==> src/rtl/lsu_ctrl.sv <==
// lsu_ctrl: RV32I load/store controller driving one BRAM port with fixed read latency.
// Ports: req_* core request, resp_* completion pulse/data/fault, busy, mem_* BRAM port.
module lsu_ctrl #(
  parameter int DATA_WIDTH  = 32,
  parameter int MEM_LATENCY = 1
) (
  input  logic                  clk,
  input  logic                  rst_n,
  input  logic                  req_valid,
  output logic                  req_ready,
  input  logic                  req_we,
  input  logic [2:0]            req_func3,
  input  logic [DATA_WIDTH-1:0] req_addr,
  input  logic [DATA_WIDTH-1:0] req_wdata,
  output logic                  resp_valid,
  output logic [DATA_WIDTH-1:0] resp_rdata,
  output logic                  resp_fault,
  output logic                  busy,
  output logic                  mem_en,
  output logic [3:0]            mem_we,
  output logic [DATA_WIDTH-1:0] mem_addr,
  output logic [DATA_WIDTH-1:0] mem_wdata,
  input  logic [DATA_WIDTH-1:0] mem_rdata
);

  typedef enum logic [2:0] {
    IDLE, WRITE, READ, WAIT, RESP
  } state_t;

  localparam logic [2:0] LAST = 3'(MEM_LATENCY - 1);

  state_t                state_q, state_d;
  logic [2:0]            cnt_q, cnt_d;
  logic [1:0]            off_q;
  logic [2:0]            func3_q;
  logic [DATA_WIDTH-1:0] maddr_q;
  logic [DATA_WIDTH-1:0] mwdata_q;
  logic [DATA_WIDTH-1:0] rdata_q;
  logic                  fault_q;

  logic                  accept;
  logic                  fault_in;
  logic                  last_wait;
  logic [DATA_WIDTH-1:0] st_data;
  logic [DATA_WIDTH-1:0] ld_data;
  logic [7:0]            ld_b;
  logic [15:0]           ld_h;
  logic [3:0]            be;

  assign accept    = req_valid && (state_q == IDLE);
  assign last_wait = (state_q == WAIT) && (cnt_q == LAST);

  // Stores only allow B/H/W; BU/HU are load-only.
  always_comb begin
    fault_in = 1'b1;
    case (req_func3)
      3'b000:         fault_in = 1'b0;
      3'b001:         fault_in = req_addr[0];
      3'b010:         fault_in = |req_addr[1:0];
      3'b100, 3'b101: fault_in = req_we
                               | (req_func3[0] & req_addr[0]);
      default:        fault_in = 1'b1;
    endcase
  end

  always_comb begin
    st_data = req_wdata;
    case (req_func3[1:0])
      2'b00: st_data = DATA_WIDTH'(req_wdata[7:0])
                       << {req_addr[1:0], 3'b000};
      2'b01: st_data = DATA_WIDTH'(req_wdata[15:0])
                       << {req_addr[1:0], 3'b000};
      default: st_data = req_wdata;
    endcase
  end

  always_comb begin
    be = 4'b1111;
    case (func3_q[1:0])
      2'b00:   be = 4'b0001 << off_q;
      2'b01:   be = 4'b0011 << off_q;
      default: be = 4'b1111;
    endcase
  end

  assign ld_b = 8'(mem_rdata >> {off_q, 3'b000});
  assign ld_h = 16'(mem_rdata >> {off_q[1], 4'b0000});

  always_comb begin
    ld_data = mem_rdata;
    case (func3_q)
      3'b000:  ld_data = {{(DATA_WIDTH-8){ld_b[7]}}, ld_b};
      3'b001:  ld_data = {{(DATA_WIDTH-16){ld_h[15]}}, ld_h};
      3'b100:  ld_data = DATA_WIDTH'(ld_b);
      3'b101:  ld_data = DATA_WIDTH'(ld_h);
      default: ld_data = mem_rdata;
    endcase
  end

  always_ff @(posedge clk or negedge rst_n) begin
    if (!rst_n) begin
      state_q <= IDLE;
      cnt_q   <= '0;
    end else begin
      state_q <= state_d;
      cnt_q   <= cnt_d;
    end
  end

  always_comb begin
    state_d    = state_q;
    cnt_d      = cnt_q;
    req_ready  = 1'b0;
    resp_valid = 1'b0;
    mem_en     = 1'b0;
    mem_we     = 4'b0000;
    unique case (state_q)
      IDLE: begin
        req_ready = 1'b1;
        if (accept) begin
          if (fault_in)    state_d = RESP;
          else if (req_we) state_d = WRITE;
          else             state_d = READ;
        end
      end
      WRITE: begin
        mem_en  = 1'b1;
        mem_we  = be;
        state_d = RESP;
      end
      READ: begin
        mem_en  = 1'b1;
        cnt_d   = '0;
        state_d = WAIT;
      end
      WAIT: begin
        if (last_wait) state_d = RESP;
        else           cnt_d   = cnt_q + 3'd1;
      end
      RESP: begin
        resp_valid = 1'b1;
        state_d    = IDLE;
      end
      default: state_d = IDLE;
    endcase
  end

  // Response fields are written on the edge that enters RESP and
  // then hold until the next RESP.
  always_ff @(posedge clk or negedge rst_n) begin
    if (!rst_n) begin
      off_q    <= '0;
      func3_q  <= '0;
      maddr_q  <= '0;
      mwdata_q <= '0;
      rdata_q  <= '0;
      fault_q  <= 1'b0;
    end else begin
      if (accept) begin
        off_q   <= req_addr[1:0];
        func3_q <= req_func3;
        if (fault_in) begin
          rdata_q <= '0;
          fault_q <= 1'b1;
        end else begin
          maddr_q <= {req_addr[DATA_WIDTH-1:2], 2'b00};
          if (req_we) mwdata_q <= st_data;
        end
      end
      if (state_q == WRITE) begin
        rdata_q <= '0;
        fault_q <= 1'b0;
      end
      if (last_wait) begin
        rdata_q <= ld_data;
        fault_q <= 1'b0;
      end
    end
  end

  assign busy       = (state_q != IDLE);
  assign mem_addr   = maddr_q;
  assign mem_wdata  = mwdata_q;
  assign resp_rdata = rdata_q;
  assign resp_fault = fault_q;

endmodule

==> config.mk <==
export PLATFORM = asap7
export DESIGN_NAME = lsu_ctrl
export DESIGN_NICKNAME = d
export VERILOG_FILES = /design/src/rtl/lsu_ctrl.sv
export SDC_FILE = /design/constraint.sdc
export NUM_CORES = 1
export LEC_CHECK = 0
export BUFFER_PORTS_ARGS = -buffer_cell BUFx3_ASAP7_75t_R
export CAP_MARGIN = 20
export CORE_MARGIN = 1.2
export CORE_UTILIZATION = 44
export CORNER = TC
export CTS_BUF_LIST = BUFx16f_ASAP7_75t_R
export DETAILED_ROUTE_END_ITERATION = 16
export PLACE_DENSITY = 0.7
export SYNTH_ARGS = -nofsm -noshare
export SYNTH_HDL_FRONTEND = slang
export SYNTH_SLANG_ARGS = --single-unit
export TNS_END_PERCENT = 100
==> constraint.sdc <==
# times in ps, capacitances in fF
create_clock -name clk -period 551 [get_ports clk]
set_input_delay 110.2 -clock clk [delete_from_list [all_inputs] [get_ports clk]]
set_output_delay 110.2 -clock clk [all_outputs]
set_load 0.5 [all_outputs]
==> asap7_excerpts/config.mk <==
# From asap7/config.mk (excerpt)
# The design's config.mk overrides what is set with ?=.
export DONT_USE_CELLS          = *x1p*_ASAP7* *xp*_ASAP7*
export DONT_USE_CELLS          += SDF* ICG*
export IO_PLACER_H             ?= M4
export IO_PLACER_V             ?= M5
export PLACE_DENSITY ?= 0.60
export MIN_ROUTING_LAYER       ?= M2
export MIN_CLK_ROUTING_LAYER   ?= M4
export MAX_ROUTING_LAYER       ?= M7
==> asap7_excerpts/tech.lef <==
# From asap7/lef/asap7_tech_1x_201209.lef (excerpt)
LAYER M2
  TYPE ROUTING ;
  DIRECTION HORIZONTAL ;
  WIDTH 0.018 ;
  PITCH 0.045 0.036 ;
END M2
LAYER M3
  TYPE ROUTING ;
  DIRECTION VERTICAL ;
  PITCH 0.036 ;
  WIDTH 0.018 ;
END M3
LAYER M4
  TYPE ROUTING ;
  DIRECTION HORIZONTAL ;
  PITCH 0.048 ;
  WIDTH 0.024 ;
END M4
LAYER M5
  TYPE ROUTING ;
  DIRECTION VERTICAL ;
  PITCH 0.048 ;
  WIDTH 0.024 ;
END M5
LAYER M6
  TYPE ROUTING ;
  DIRECTION HORIZONTAL ;
  PITCH 0.064 ;
  WIDTH 0.032 ;
END M6
LAYER M7
  TYPE ROUTING ;
  DIRECTION VERTICAL ;
  PITCH 0.064 ;
  WIDTH 0.032 ;
  TYPE ROUTING ;
  DIRECTION VERTICAL ;
END M7
# From asap7/lef/asap7sc7p5t_28_R_1x_220121a.lef (excerpt)
SITE asap7sc7p5t
  CLASS CORE ;
  SIZE 0.054 BY 0.270 ;
END asap7sc7p5t
==> asap7_excerpts/setRC.tcl <==
# From asap7/setRC.tcl (excerpt)
# kohm/um and fF/um, for estimates until the routed wires are extracted.
set_layer_rc -layer M2 -resistance 4.62311E-02 -capacitance 1.84542E-01
set_layer_rc -layer M3 -resistance 3.63251E-02 -capacitance 1.53955E-01
set_layer_rc -layer M4 -resistance 2.03083E-02 -capacitance 1.89434E-01
set_layer_rc -layer M5 -resistance 1.93005E-02 -capacitance 1.71593E-01
set_layer_rc -layer M6 -resistance 1.18619E-02 -capacitance 1.76146E-01
set_layer_rc -layer M7 -resistance 1.25311E-02 -capacitance 1.47030E-01
set_wire_rc -signal -resistance 3.23151E-02 -capacitance 1.73323E-01
set_wire_rc -clock -resistance 5.13971E-02 -capacitance 1.44549E-01
==> asap7_excerpts/cells.lib <==
/* An excerpt, not the whole library; the values are those that the flow read. It holds, for a
   selection of cell families, the type with the most instances after synthesis (run 1). It also
   covers part of the worst setup path after synthesis (run 1). Some of that path's arcs have their
   delay table, with only the index points near the path's slews and loads. All files have the units
   and conditions of the first. Everything else is left out. */
/* asap7/lib/NLDM/asap7sc7p5t_AO_RVT_TT_nldm_211120.lib.gz */
library (asap7sc7p5t_AO_RVT_TT_nldm_211120) {
  delay_model : table_lookup;
  capacitive_load_unit (1,ff);
  leakage_power_unit : "1pW";
  time_unit : "1ps";
  voltage_unit : "1V";
  nom_temperature : 25;
  nom_voltage : 0.7;
  operating_conditions (PVT_0P7V_25C) {
    process : 1;
    temperature : 25;
    voltage : 0.7;
  }
  lu_table_template (delay_template_7x7_x1) {
    variable_1 : input_net_transition;
    variable_2 : total_output_net_capacitance;
  }
  cell (AO21x1_ASAP7_75t_R) {
    area : 0.08748;
    leakage_power () {
      value : 121.333;
    }
    pin (Y) {
      direction : output;
      function : "(A1 * A2) + (B)";
    }
    pin (A1) {
      direction : input;
      capacitance : 0.556025;
    }
    pin (A2) {
      direction : input;
      capacitance : 0.57002;
    }
    pin (B) {
      direction : input;
      capacitance : 0.570737;
    }
  }
  cell (AOI211x1_ASAP7_75t_R) {
    area : 0.17496;
    pin (Y) {
      direction : output;
      function : "(!A1 * !B * !C) + (!A2 * !B * !C)";
      timing () {
        related_pin : "A2";
        timing_sense : negative_unate;
        timing_type : combinational;
        cell_rise (delay_template_7x7_x1) {
          index_1 ("10, 20, 40");
          index_2 ("1.44, 2.88, 5.76");
          values ( \
            "18.7541, 27.1934, 43.895", \
            "20.8567, 29.3555, 46.1201", \
            "24.1677, 33.2664, 50.1145" \
          );
        }
      }
    }
    pin (A1) {
      direction : input;
      capacitance : 0.821352;
    }
    pin (A2) {
      direction : input;
      capacitance : 0.905058;
    }
    pin (B) {
      direction : input;
      capacitance : 0.880672;
    }
    pin (C) {
      direction : input;
      capacitance : 0.96419;
    }
  }
}
/* asap7/lib/NLDM/asap7sc7p5t_INVBUF_RVT_TT_nldm_220122.lib.gz */
library (asap7sc7p5t_INVBUF_RVT_TT_nldm_211120) {
  lu_table_template (delay_template_7x7_x1) {
    variable_1 : input_net_transition;
    variable_2 : total_output_net_capacitance;
  }
  cell (BUFx2_ASAP7_75t_R) {
    area : 0.0729;
    leakage_power () {
      value : 136.426;
    }
    pin (Y) {
      direction : output;
      function : "A";
      timing () {
        related_pin : "A";
        timing_sense : positive_unate;
        timing_type : combinational;
        cell_rise (delay_template_7x7_x1) {
          index_1 ("10, 20");
          index_2 ("5.76, 11.52, 23.04");
          values ( \
            "28.3809, 39.8884, 62.7182", \
            "31.5351, 43.0399, 65.9169" \
          );
        }
      }
    }
    pin (A) {
      direction : input;
      capacitance : 0.534279;
    }
  }
  cell (INVx1_ASAP7_75t_R) {
    area : 0.04374;
    leakage_power () {
      value : 51.1588;
    }
    pin (Y) {
      direction : output;
      function : "!A";
    }
    pin (A) {
      direction : input;
      capacitance : 0.619928;
    }
  }
}
/* asap7/lib/NLDM/asap7sc7p5t_OA_RVT_TT_nldm_211120.lib.gz */
library (asap7sc7p5t_OA_RVT_TT_nldm_211120) {
  lu_table_template (delay_template_7x7_x1) {
    variable_1 : input_net_transition;
    variable_2 : total_output_net_capacitance;
  }
  cell (OA21x2_ASAP7_75t_R) {
    area : 0.10206;
    pin (Y) {
      direction : output;
      function : "(A1 * B) + (A2 * B)";
      timing () {
        related_pin : "A2";
        timing_sense : positive_unate;
        timing_type : combinational;
        cell_rise (delay_template_7x7_x1) {
          index_1 ("20, 40");
          index_2 ("1.44, 2.88");
          values ( \
            "25.0815, 28.7889", \
            "30.4579, 34.2161" \
          );
        }
      }
    }
    pin (A1) {
      direction : input;
      capacitance : 0.554684;
    }
    pin (A2) {
      direction : input;
      capacitance : 0.584891;
    }
    pin (B) {
      direction : input;
      capacitance : 0.572654;
    }
  }
}
/* asap7/lib/NLDM/asap7sc7p5t_SEQ_RVT_TT_nldm_220123.lib */
library (asap7sc7p5t_SEQ_RVT_TT_nldm_220123) {
  cell (DFFASRHQNx1_ASAP7_75t_R) {
    area : 0.37908;
    leakage_power () {
      value : 288.555;
    }
    pin (QN) {
      direction : output;
      function : "IQN";
    }
    pin (CLK) {
      direction : input;
      capacitance : 0.462899;
    }
    pin (D) {
      direction : input;
      capacitance : 0.561679;
    }
    pin (RESETN) {
      direction : input;
      capacitance : 0.73979;
    }
    pin (SETN) {
      direction : input;
      capacitance : 1.07945;
    }
    ff (IQN,IQNN) {
      clear : "!SETN";
      clocked_on : "CLK";
      next_state : "!D";
      preset : "!RESETN";
    }
  }
}
/* asap7/lib/NLDM/asap7sc7p5t_SIMPLE_RVT_TT_nldm_211120.lib.gz */
library (asap7sc7p5t_SIMPLE_RVT_TT_nldm_211120) {
  lu_table_template (delay_template_7x7_x1) {
    variable_1 : input_net_transition;
    variable_2 : total_output_net_capacitance;
  }
  cell (AND2x2_ASAP7_75t_R) {
    area : 0.08748;
    pin (Y) {
      direction : output;
      function : "(A * B)";
      timing () {
        related_pin : "B";
        timing_sense : positive_unate;
        timing_type : combinational;
        cell_rise (delay_template_7x7_x1) {
          index_1 ("20, 40, 80, 160");
          index_2 ("1.44, 2.88");
          values ( \
            "24.0901, 27.6689", \
            "29.1856, 32.8519", \
            "35.9253, 39.6315", \
            "44.7857, 48.6958" \
          );
        }
      }
    }
    pin (A) {
      direction : input;
      capacitance : 0.483326;
    }
    pin (B) {
      direction : input;
      capacitance : 0.526322;
    }
  }
  cell (NOR2x1_ASAP7_75t_R) {
    area : 0.08748;
    leakage_power () {
      value : 82.0628;
    }
    pin (Y) {
      direction : output;
      function : "(!A * !B)";
    }
    pin (A) {
      direction : input;
      capacitance : 1.00136;
    }
    pin (B) {
      direction : input;
      capacitance : 1.01718;
    }
  }
  cell (OR4x1_ASAP7_75t_R) {
    area : 0.10206;
    pin (Y) {
      direction : output;
      function : "(A) + (B) + (C) + (D)";
      timing () {
        related_pin : "D";
        timing_sense : positive_unate;
        timing_type : combinational;
        cell_fall (delay_template_7x7_x1) {
          index_1 ("5, 10");
          index_2 ("1.44, 2.88");
          values ( \
            "40.7448, 47.3437", \
            "41.7428, 48.3407" \
          );
        }
      }
    }
    pin (A) {
      direction : input;
      capacitance : 0.596175;
    }
    pin (B) {
      direction : input;
      capacitance : 0.551855;
    }
    pin (C) {
      direction : input;
      capacitance : 0.547777;
    }
    pin (D) {
      direction : input;
      capacitance : 0.567232;
    }
  }
}
======== Word level (Yosys, flattened, before mapping) ========
Cells that the tools add are included.
word-level totals
  register bits ........................... 106
  input port bits ......................... 103
  word-level logic and storage cells ...... 77
  output and inout port bits .............. 105
operators by class
  multiplexer cells ....................... 23
  bitwise operators ....................... 3
  add/sub/neg operators ................... 1
  reductions and logical operators ........ 20
  shifts and indexed selects .............. 6
  equality and inequality tests ........... 16
operator list
  operator              number
  $mux W32              4
  $pmux W32 S4          1
  $pmux W32 S2          1
  $shl A16 B5 Y32       1
  $shl A8 B5 Y32        1
  $shr A32 B5 Y16       1
  $shr A32 B5 Y8        1
  $eq A3 B3 Y1 const B  5
  $logic_not A3 Y1      4
  $mux W3               4
  $pmux W3 S4           1
  $eq A3 B1 Y1 const B  3
  $eq A3 B2 Y1 const B  3
  $reduce_bool A3 Y1    3
  $pmux W4 S2           1
  $reduce_and A2 Y1     4
  $mux W1               7
  $ne A2 B2 Y1 const B  3
  $pmux W3 S2           1
  $reduce_or A2 Y1      3
  $eq A2 B1 Y1 const B  2
  $logic_not A2 Y1      2
  $mux W4               1
  $pmux W1 S4           1
  10 further kinds      11

======== Logic depth before layout (Yosys ltp) ========
Gate-level depths: netlist (run 1).
  word-level depth ........................ 7
  mapped depth ............................ 8
  depth with buffers taken out ............ 6

======== Worst setup path before layout (run 1) ========
Ideal clock, no wire load.
  path type ............................... input to register
  from .................................... input port req_addr[1]
  to ...................................... register mwdata_q[10], in the netlist mem_wdata[10]
  path buffers ............................ 2
  slack ................................... 219.1 ps
  setup time .............................. 18.8 ps
  stages .................................. 6
  arrival ................................. 313.1 ps
  required time ........................... 532.2 ps
  path through ............................ OR4x1 AOI211x1 AND2x2 BUFx3 BUFx2 OA21x2
on the way
  cells in the longest elaborated chain, start to end .. 4
  elaborated cells on any way between the ends .. 7
  those cells by class .................... shift (2); mux (2); bitwise (1); reduce/logical (2)
ends and longest elaborated chain
  element                                                                  line  text
  from (decl)                                                              13    input logic [DATA_WIDTH-1:0] req_addr,
  parallel branches: the longest is 4 deep, another holds $shl A16 B5 Y32  n/a
  to (signal assigned)                                                     167   if (req_we) mwdata_q <= st_data;
  to (decl)                                                                37    logic [DATA_WIDTH-1:0] mwdata_q;
Several ways; the timed one is not identified.
A chain may end at the register's enable or synchronous reset.

======== Worst setup path in the final report (run 1) ========
  from .................................... register func3_q[1]
  to ...................................... output port mem_we[0]
on the way
  cells in the longest elaborated chain, start to end .. 3
  elaborated cells on any way between the ends .. 4
  those cells by class .................... eq/ne (1); mux (2); reduce/logical (1)
ends and longest elaborated chain
  element                                           line  text
  from (decl)                                       35    logic [2:0] func3_q;
  from (signal assigned)                            161   func3_q <= req_func3;
  $eq A2 B1 Y1 or $logic_not A2 Y1 (tied branches)  79    case (func3_q[1:0])
  $pmux W4 S2 *                                     79
  $mux W4 *                                         117   unique case (state_q)
  to (decl)                                         20    output logic [3:0] mem_we,
Mark *: on every way between the ends. The rest lies on a longest branch, timed or not.

======== The excerpt's cells in the synthesized netlist (run 1) ========
instances and area
  library cell      number  area (µm²)
  INVx1             112     4.899
  DFFASRHQNx1       106     40.182
  AO21x1            73      6.386
  NOR2x1            39      3.412
  BUFx2             37      2.697
  AND2x2            25      2.187
  OA21x2            18      1.837
  OR4x1             3       0.306
  AOI211x1          1       0.175
  other types (19)  163     18.925
  all cells         577     81.006

======== Cell delays on the worst setup path before layout (run 1) ========
Ideal clock, no wire load.
start of the path
  path type ............................... input to register
  input arrival ........................... 110.2 ps
arc by arc
  library cell  pins     transitions   slew at the input (ps)  fanout  load capacitance (fF)  cell delay (ps)  arrival at the output (ps)
  OR4x1         D -> Y   fall -> fall  0.0                     3       2.44                   44.3             154.5
  AOI211x1      A2 -> Y  fall -> rise  25.8                    8       4.72                   41.2             195.7
  AND2x2        B -> Y   rise -> rise  69.2                    5       2.35                   36.4             232.2
  BUFx3         A -> Y   rise -> rise  17.2                    10      4.72                   24.5             256.7
  BUFx2         A -> Y   rise -> rise  18.1                    10      5.84                   31.1             287.8
  OA21x2        A2 -> Y  rise -> rise  29.3                    1       0.56                   25.3             313.1
at the end point
  arrival ................................. 313.1 ps
  required time ........................... 532.2 ps
  slack ................................... 219.1 ps

==> results of run 1 <==
-- layout by cell type (no fill, tap or decap), types with 18 or more instances in the layout --
cell type    Yosys  layout
OA211x2         18      18
AND2x2          25      25
BUFx3            1     208
AND3x1          20      20
AO221x1         42      42
INVx1          112     113
OA21x2          18      18
NOR2x1          39      39
AO21x1          73      73
DFFASRHQNx1    106     106
TIEHIx1          1     106
-- synth_stat cells --
library cell    n  area (sq um)
OA211x2        18          2.10
AND3x1         20          1.75
XOR2x2          1         0.160
NAND3x1         1         0.160
BUFx3           1        0.0875
AOI21x1         8         0.933
OA21x2         18          1.84
AOI211x1        1         0.175
AND2x2         25          2.19
INVx2           1        0.0583
NAND2x1        14          1.22
AO21x1         73          6.39
OR3x1          12          1.05
TIEHIx1         1        0.0437
OR4x1           3         0.306
AO22x1          8          1.05
BUFx2          37          2.70
AO221x1        42          6.12
DFFASRHQNx1   106          40.2
INVx1         112          4.90
OAI21x1         1         0.117
TIELOx1         1        0.0437
AOI22x1         2         0.292
AO32x1         13          1.52
OR2x2           2         0.175
NOR2x1         39          3.41
OAI22x1         7          1.02
AND4x1         10          1.02
-- stage by stage --
step	total power [mW]	setup slack (ps)	instances	hold slack (ps)	util, %
6_report	1.18	128	968	57.7	60.5
5_1_grt	1.22	115	968	59.4	60.5
4_1_cts	1.18	125	968	57.6	60.5
3_5_place_dp	0.970	132	952	58.0	58.3
3_3_place_gp	0.963	137	952	57.9	58.3
2_1_floorplan	0.760	219	683	55.2	-
-- flip-flops by register name (all words and copies together), names as in the netlist --
| name | cells |
|---|---|
| cnt_q | 3 |
| func3_q | 3 |
| mem_addr | 30 |
| mem_wdata | 32 |
| off_q | 2 |
| resp_fault | 1 |
| resp_rdata | 32 |
| state_q | 3 |
-- power groups by stage --
stage	clock, mW	sequential [mW]	combinational (mW)
detailed placement	0	0.416	0.554
global placement	0	0.415	0.548
CTS	0.215	0.413	0.556
finish	0.213	0.412	0.551
global route	0.223	0.419	0.582
floorplan	0	0.392	0.368
-- per-layer routing --
metal / up-vias / track usage, % / part of all wire, %
M7: - / 0 / 0
M6: 0 / 0 / 0
M5: 0 / 3.30 / 4.8
M4: 115 / 4.70 / 15
M3: 582 / 18.6 / 47
M2: 3538 / 21.1 / 33
M1: 2445 / - / -
-- layout make-up --
| cell class | instances | area (sq um) | area share [%] |
|---|---|---|---|
| well taps | 98 | 2.86 | 2.65 |
| inverters | 113 | 4.96 | 4.59 |
| clock inverters | 7 | 1.06 | 0.985 |
| tie cells | 108 | 4.72 | 4.37 |
| multi-input cells | 318 | 33.0 | 30.5 |
| flip-flops and latches | 106 | 40.2 | 37.2 |
| repair buffers | 209 | 18.3 | 17.0 |
| clock buffers | 9 | 2.89 | 2.67 |
-- logic make-up (layout without fill, tap and decap cells) --
kind of cell / after synthesis / after routing / share of synthesized area (%)
and+or+nand+nor: 126 / 126 / 13.9
buffers and inverters: 151 / 338 / 9.56
xor gates and xnor gates: 1 / 1 / 0.198
AOI/OAI and AO/OA: 191 / 191 / 26.6
DFF: 106 / 106 / 49.6
other: 2 / 108 / 0.108
-- worst min path at each step --
stage | from | endpoint | slack [ps] | depth (start not counted)
finish | resp_rdata[11] | resp_rdata[11] | 58 | 1
global route | resp_rdata[13] | resp_rdata[13] | 59 | 1
CTS | resp_rdata[13] | resp_rdata[13] | 58 | 1
detailed placement | resp_rdata[13] | resp_rdata[13] | 58 | 1
floorplan | resp_rdata[7] | resp_rdata[7] | 55 | 1
global placement | resp_rdata[13] | resp_rdata[13] | 58 | 1
-- worst max-delay path, cell delays in order, from the launching register on --
cell	delay [ps]
DFFASRHQNx1	101
INVx1	82
AO21x1	33
AND3x1	27
BUFx3	19
==> results.py, run 1 <==
metrics = {
    "timing": {
        "max_freq_mhz": 2360,
        "rsz0062_at_grt": "false",
        "finalCritPeriodShare_pct": 76.8,
        "tns_ps": 0,
        "worst_pin_slew_ps": 212,
        "finalHoldViolCount": 0,
        "finalSetupViolations": 0,
        "period_needed_ps": 423,
        "finClkSkew_ps": 4.10,
        "relSlewSlack_pct": 33.6,
        "drv_slew": 0,
    },
    "clock_tree": {
        "path_clk_slew_ps": 13,
        "hold_buffers": 0,
        "clock_sinks": 106,
        "clock_latency_ps": 49,
        "cts.repair.resized": 0,
        "clk_path_buf_depth": 2,
        "cts_buffers": 9,
        "cts_tree": "built",
        "cts_setup_buffers": 0,
        "root_buffer": "BUFx16f",
        "htreeDepth": 3,
    },
    "power_and_ir_drop": {
        "cell_internal_pwr_mw": 0.772,
        "comb_power_share_pct": 46.9,
        "clkPwrFrac_pct": 18.1,
        "pwr_density_cell_nw_per_um2": 10900,
        "power.switching_mw": 0.403,
        "swShare_pct": 34.3,
        "ir_drop_mv": 2.86,
        "leakage_nw": 78.7,
        "power_frac_seq_pct": 35.1,
    },
    "placement": {
        "hpwl_microns": 1630,
        "gp_congestion": 0.556,
        "placed_area_sq_um": 104,
        "place.port_buffers": 205,
    },
    "worst_setup_path": {
        "ff2ff_setup_slack_ps": 159,
        "startpoint": "func3_q[1]",
        "worst_ep_arrival_time_ps": 313,
        "cp-endpoint": "mem_we[0]",
        "required_ps": 441,
        "path_class": "flop to output port",
        "startpoint_type": "flop",
        "critPathMaxFanout": 13,
        "timing.rr.end": "resp_rdata[10]",
        "ff2ff_path_depth": 6,
        "crit_path_end_kind": "output port",
        "reg2reg_from": "state_q[2]",
    },
    "grt": {
        "grt_usage_pct": 9.70,
        "first_global_vias": 6312,
        "grt_overflow": 0,
        "grt_max_degree": 64,
        "grt_pass1_wl_microns": 3250,
    },
    "routing": {
        "drt-total-wl_microns": 2070,
        "vias_per_cell": 6.90,
        "first_pass_iters": 4,
        "route.detailed.drc": 0,
        "m3_length_microns": 973,
        "avgRoutedWirePerCell_microns": 2.14,
        "wl_m4_microns": 301,
        "m2_length_microns": 692,
        "vias": 6680,
        "drt_iter0_markers": 193,
        "ant_nets": 0,
    },
    "layout": {
        "fill_cells": 971,
        "area_growth_syn_to_layout_pct": 33.3,
        "fin_area_sq_um": 108,
        "fin_nets": 968,
        "drive_gt1_share_pct": 33.2,
        "diodes": 0,
    },
    "flow_run": {
        "maxCapViolCount": 0,
    },
    "hold_path": {
        "hold_class": "flop to flop",
    },
    "floorplanning": {
        "die_h_microns": 16.0,
        "num_rows": 49,
        "ioPinCount": 208,
        "coreArea_sq_um": 179,
        "dieArea_sq_um": 255,
        "die_w_microns": 16.0,
        "initial_core_util_pct": 45.4,
    },
    "synthesis": {
        "synth.avg_cell_area_sq_um": 0.140,
        "syn_inst": 577,
        "ys_warn_count": 1,
        "synth_area_sq_um": 81.0,
        "seq_area_frac_synth_pct": 49.6,
        "synth_cell_types": 28,
        "synth_seq_cells": 106,
    },
    "status": {
        "status": "completed",
    },
}
Power figures use the tool's default switching activity.
==> run 2, diff against run 1 <==
- PLACE_DENSITY: 0.7 -> 0.73
- clock period: 551 -> 370 ps (I/O delays scaled with it)
==> run 2 against run 1 <==
Non-clock buffer count rose by 7. Core utilization rose by 0.48 points. Design area rose by 0.80%. Clock power rose by 52%. Sequential share of layout area fell by 0.29 points. Setup slack got worse by 110 ps. Power rose by 51%. Global-route usage rose by 0.16 points. Critical path depth rose by 1. Sequential power rose by 49%. Critical path type unchanged.
==> results.py, run 2 (same netlist as run 1, synthesis figures left out) <==
metrics = {
    "layout": {
        "fill_cells": 921,
        "layout_common_cells": "212 x BUFx3, 111 x INVx1, 106 x DFFASRHQNx1, 106 x TIEHIx1, 73 x AO21x1",
        "regArea_sq_um": 40.2,
        "multi_input_area_sq_um": 33.0,
        "diodes": 0,
        "area_growth_syn_to_layout_pct": 34.4,
        "final_common_cell": "BUFx3",
        "drive_gt1_share_pct": 34.0,
        "fin_nets": 975,
    },
    "timing": {
        "drv_slew": 0,
        "period_needed_ps": 353,
        "relSlewSlack_pct": 53.6,
        "finalSetupViolations": 0,
        "tns_ps": 0,
        "layout_setup_ws_ps": 17.3,
        "worst_pin_slew_ps": 149,
        "finalHoldViolCount": 0,
        "finClkSkew_ps": 3.46,
        "max_freq_mhz": 2840,
        "finalCritPeriodShare_pct": 95.3,
        "rsz0062_at_grt": "false",
    },
    "worst_setup_path": {
        "critical_path_buf_inv_count": 2,
        "startpoint_type": "flop",
        "crit_cells": 5,
        "critPathTopFamily": "flip-flops",
        "slowest_delay_ps": 82,
        "critPathMaxFanout": 7,
        "worst_ep_arrival_time_ps": 279,
        "crit_chain": "INVx1 -> OR3x1 -> OR2x2 -> AOI21x1 -> BUFx3",
        "crit_path_end_kind": "output port",
        "ff2ff_path_depth": 5,
        "required_ps": 296,
        "slowest_stage": "DFFASRHQNx1",
        "path_class": "flop to output port",
    },
    "clock_tree": {
        "path_clk_slew_ps": 15,
        "cts_buffers": 9,
        "hold_buffers": 0,
        "clk_path_buf_depth": 2,
        "clock_latency_ps": 49,
        "root_buffer": "BUFx16f",
        "cts_setup_buffers": 0,
        "cts.repair.resized": 1,
        "clock_sinks": 106,
        "htreeDepth": 3,
        "cts_tree": "built",
    },
    "routing": {
        "wl_m4_microns": 295,
        "ant_nets": 0,
        "drt-total-wl_microns": 2080,
        "route.detailed.drc": 0,
        "vias_per_cell": 6.91,
        "first_pass_iters": 5,
        "m2_length_microns": 667,
        "vias": 6739,
        "m3_length_microns": 991,
        "drt_iter0_markers": 270,
        "avgRoutedWirePerCell_microns": 2.13,
        "routed.top_layer": "M5",
    },
    "placement": {
        "hpwl_microns": 1660,
        "place.port_buffers": 205,
        "gp_congestion": 0.584,
        "dpl_worst_slack_ps": 34.7,
    },
    "power_and_ir_drop": {
        "power.switching_mw": 0.611,
        "comb_power_share_pct": 47.2,
        "swShare_pct": 34.5,
        "leakage_nw": 80.2,
        "power_frac_seq_pct": 34.6,
        "clkPwrFrac_pct": 18.2,
        "cell_internal_pwr_mw": 1.16,
        "ir_drop_mv": 4.59,
        "pwr_density_cell_nw_per_um2": 16300,
    },
    "grt": {
        "grt_usage_pct": 9.86,
        "grt_max_degree": 61,
        "first_global_vias": 6280,
        "grt_overflow": 0,
        "grt_pass1_wl_microns": 3290,
    },
    "hold_path": {
        "hold_class": "input pin to async pin",
    },
    "status": {
        "status": "completed",
    },
    "floorplanning": {
        "die_h_microns": 16.0,
        "num_rows": 49,
        "die_w_microns": 16.0,
        "initial_core_util_pct": 45.4,
        "coreArea_sq_um": 179,
        "dieArea_sq_um": 255,
        "ioPinCount": 208,
    },
    "flow_run": {
        "maxCapViolCount": 0,
    },
}
==> run 2: cell type report <==
type | count | area share, %
Multi-Input combinational cell | 318 | 30.3
Clock inverter | 7 | 1.03
Sequential cell | 106 | 36.9
Clock buffer | 9 | 2.65
Timing Repair Buffer | 216 | 17.6
Inverter | 113 | 4.57
Tap cell | 98 | 2.62
Tie cell | 108 | 4.34
==> run 2: power groups by stage <==
stage	Combinational [mW]	Sequential [mW]	Clock, mW
after global routing	0.883	0.623	0.337
after floorplan	0.548	0.584	0
after global placement	0.827	0.616	0
after CTS	0.840	0.614	0.327
after detailed placement	0.836	0.620	0
final	0.836	0.614	0.323
==> run 2: stage by stage <==
step                      utilization, %  cells  area, sq um  hold slack, ps  power (mW)
final                               61.0    975          109            35.3        1.77
after CTS                           61.0    975          109            40.4        1.78
after floorplan                        -    683         85.6            52.8        1.13
after detailed placement            58.7    959          105            58.6        1.46
after global placement              58.7    959          105            57.7        1.44
after global routing                61.0    975          109            38.0        1.84
==> run 2: worst paths after layout <==
| path | startpoint | end | slack (ps) |
|---|---|---|---|
| max | state_q[1] | mem_we[3] | 17 |
| min | rst_n | mem_wdata[27] | 35 |
| max reg2reg | state_q[0] | resp_rdata[20] | 32 |
| min reg2reg | resp_rdata[10] | resp_rdata[10] | 57 |
| max in group asynchronous | rst_n | mem_addr[3] | 222 |
| min in group clk | req_addr[30] | mem_addr[30] | 42 |
==> run 2: layer usage <==
| layer | GRT usage [%] | vias to the layer above |
|---|---|---|
| M1 | - | 2459 |
| M7 | 0 | - |
| M4 | 3.96 | 128 |
| M6 | 0 | 0 |
| M2 | 21.5 | 3560 |
| M3 | 19.0 | 592 |
| M5 | 4.02 | 0 |
==> run 2: worst register-to-register path: stages (launching register included) <==
cell and delay, ps:
DFFASRHQNx1 89, INVx1 31, AND2x2 26, AND3x1 53, AND3x1 76, AO221x1 43
==> run 3, diff against run 2 <==
- BUFFER_PORTS_ARGS: -buffer_cell BUFx3_ASAP7_75t_R -> not set
- DONT_BUFFER_PORTS: not set -> 1
- PLACE_DENSITY: 0.73 -> 0.62
==> run 3 against run 2 <==
Highest routed layer unchanged. Worst hold slack worse by 34 ps. Cell count is 21% lower. Critical path type unchanged. Clock power is 2% lower. Critical path depth is 2 lower. Sequential cell count stayed put.
==> results.py, run 3 (same netlist as run 1, synthesis figures left out) <==
metrics = {
    "status": {
        "status": "completed",
    },
    "placement": {
        "dpl_worst_slack_ps": 38.7,
        "hpwl_microns": 1510,
        "gp_congestion": 0.570,
        "place.port_buffers": 0,
    },
    "worst_setup_path": {
        "critPathTopFamily": "simple AND/OR/NAND/NOR gates",
        "worst_ep_arrival_time_ps": 273,
        "critPathMaxFanout": 15,
        "crit_chain": "INVx1 -> AND2x2 -> NOR2x1",
        "crit_cells": 3,
        "slowest_stage": "DFFASRHQNx1",
        "cp-endpoint": "mem_we[1]",
        "startpoint": "off_q[1]",
        "reg2reg_from": "off_q[1]",
        "timing.rr.end": "resp_rdata[22]",
        "required_ps": 296,
        "critical_path_buf_inv_count": 1,
        "ff2ff_path_depth": 5,
        "startpoint_type": "flop",
        "ff2ff_setup_slack_ps": 38,
        "path_class": "flop to output port",
        "slowest_delay_ps": 82,
        "crit_path_end_kind": "output port",
    },
    "timing": {
        "finalCritPeriodShare_pct": 93.7,
        "worst_pin_slew_ps": 230,
        "finClkSkew_ps": 4.03,
        "timing.hold.ws_ps": 1.44,
        "layout_setup_ws_ps": 23.5,
        "period_needed_ps": 347,
        "max_freq_mhz": 2890,
        "drv_slew": 0,
        "finalHoldViolCount": 0,
        "finalSetupViolations": 0,
        "tns_ps": 0,
        "relSlewSlack_pct": 28.3,
        "rsz0062_at_grt": "false",
    },
    "layout": {
        "final_common_cell": "INVx1",
        "layout_common_cells": "113 x INVx1, 106 x DFFASRHQNx1, 106 x TIEHIx1, 73 x AO21x1, 42 x AO221x1",
        "post-route-util_pct": 50.7,
        "diodes": 0,
        "area_growth_syn_to_layout_pct": 11.7,
        "drive_gt1_share_pct": 13.4,
        "fin_nets": 769,
    },
    "routing": {
        "avgRoutedWirePerCell_microns": 2.55,
        "vias": 5789,
        "route.detailed.drc": 0,
        "ant_nets": 0,
        "wl_m4_microns": 310,
        "drt_iter0_markers": 234,
        "first_pass_iters": 4,
        "m2_length_microns": 638,
        "drt-total-wl_microns": 1960,
        "vias_per_cell": 7.53,
        "m3_length_microns": 871,
    },
    "clock_tree": {
        "cts_setup_buffers": 0,
        "clk_path_buf_depth": 2,
        "cts_tree": "built",
        "clock_sinks": 106,
        "htreeDepth": 3,
        "root_buffer": "BUFx16f",
        "path_clk_slew_ps": 17,
        "clock_latency_ps": 50,
        "cts_buffers": 9,
    },
    "floorplanning": {
        "die_w_microns": 16.0,
        "coreArea_sq_um": 179,
        "die_h_microns": 16.0,
        "num_rows": 49,
        "initial_core_util_pct": 45.4,
        "dieArea_sq_um": 255,
        "ioPinCount": 208,
    },
    "grt": {
        "first_global_vias": 5459,
        "grt_max_degree": 102,
        "grt_pass1_wl_microns": 2990,
        "grt_usage_pct": 9.06,
        "grt_overflow": 0,
    },
    "flow_run": {
        "maxCapViolCount": 0,
    },
    "power_and_ir_drop": {
        "pwr_density_cell_nw_per_um2": 16700,
        "power_mw": 1.51,
        "ir_drop_mv": 3.74,
        "leakage_nw": 54.7,
    },
    "hold_path": {
        "hold_class": "input pin to async pin",
    },
}
[run 3: cell types whose count changed in the layout (fill, tap and decap cells not counted), sizes merged]
cell	delta
BUF	-206
[run 3: timing repair]
action | in CTS | in global routing
hold buffers | 2 | 0
hold endpoints to repair | 3 | 0
resized for setup | 0 | 0
[run 3: layer usage]
layer	global-route usage, %	part of all wire, %
M4	5.89	16
M3	16.8	44
M7	0	0
M6	0	0
M2	18.0	32
M5	4.20	7.3
[run 3: worst min-delay path by stage]
stage          slack, ps  start  cells after the start       endpoint
6_report               1  rst_n                      0   mem_wdata[3]
5_1_grt              0.4  rst_n                      0   mem_wdata[3]
4_1_cts                1  rst_n                      0   mem_wdata[3]
3_5_place_dp          55  rst_n                      0  mem_wdata[13]
3_3_place_gp          56  rst_n                      0  mem_wdata[13]
2_1_floorplan         53  rst_n                      0       cnt_q[0]
[run 3: final cells by class]
type | count | area [sq um]
clock buffer | 9 | 2.89
clock inverter | 7 | 1.06
fill | 936 | 88.1
inverter | 113 | 4.96
multi-input combinational | 318 | 33.0
sequential | 106 | 40.2
tap | 98 | 2.86
tie | 108 | 4.72
timing repair buffer | 10 | 0.846
[run 3: worst reg2reg max path, stage delays in order, from the launching register on]
cell         delay [ps]
DFFASRHQNx1          82
INVx1                54
AO21x1               41
AO32x1               32
AND3x1               64
AO221x1              41
[run 3: through the flow]
stage | std cells | cell area [sq um]
floorplan | 683 | 85.6
global placement | 751 | 86.4
detailed placement | 751 | 86.4
CTS | 769 | 90.5
global route | 769 | 90.5
finish | 769 | 90.5
[run 3: power breakdown]
part           switching (mW)  total, mW  internal, mW
clock                   0.141      0.318         0.177
sequential             0.0961      0.611         0.515
combinational           0.306      0.583         0.277
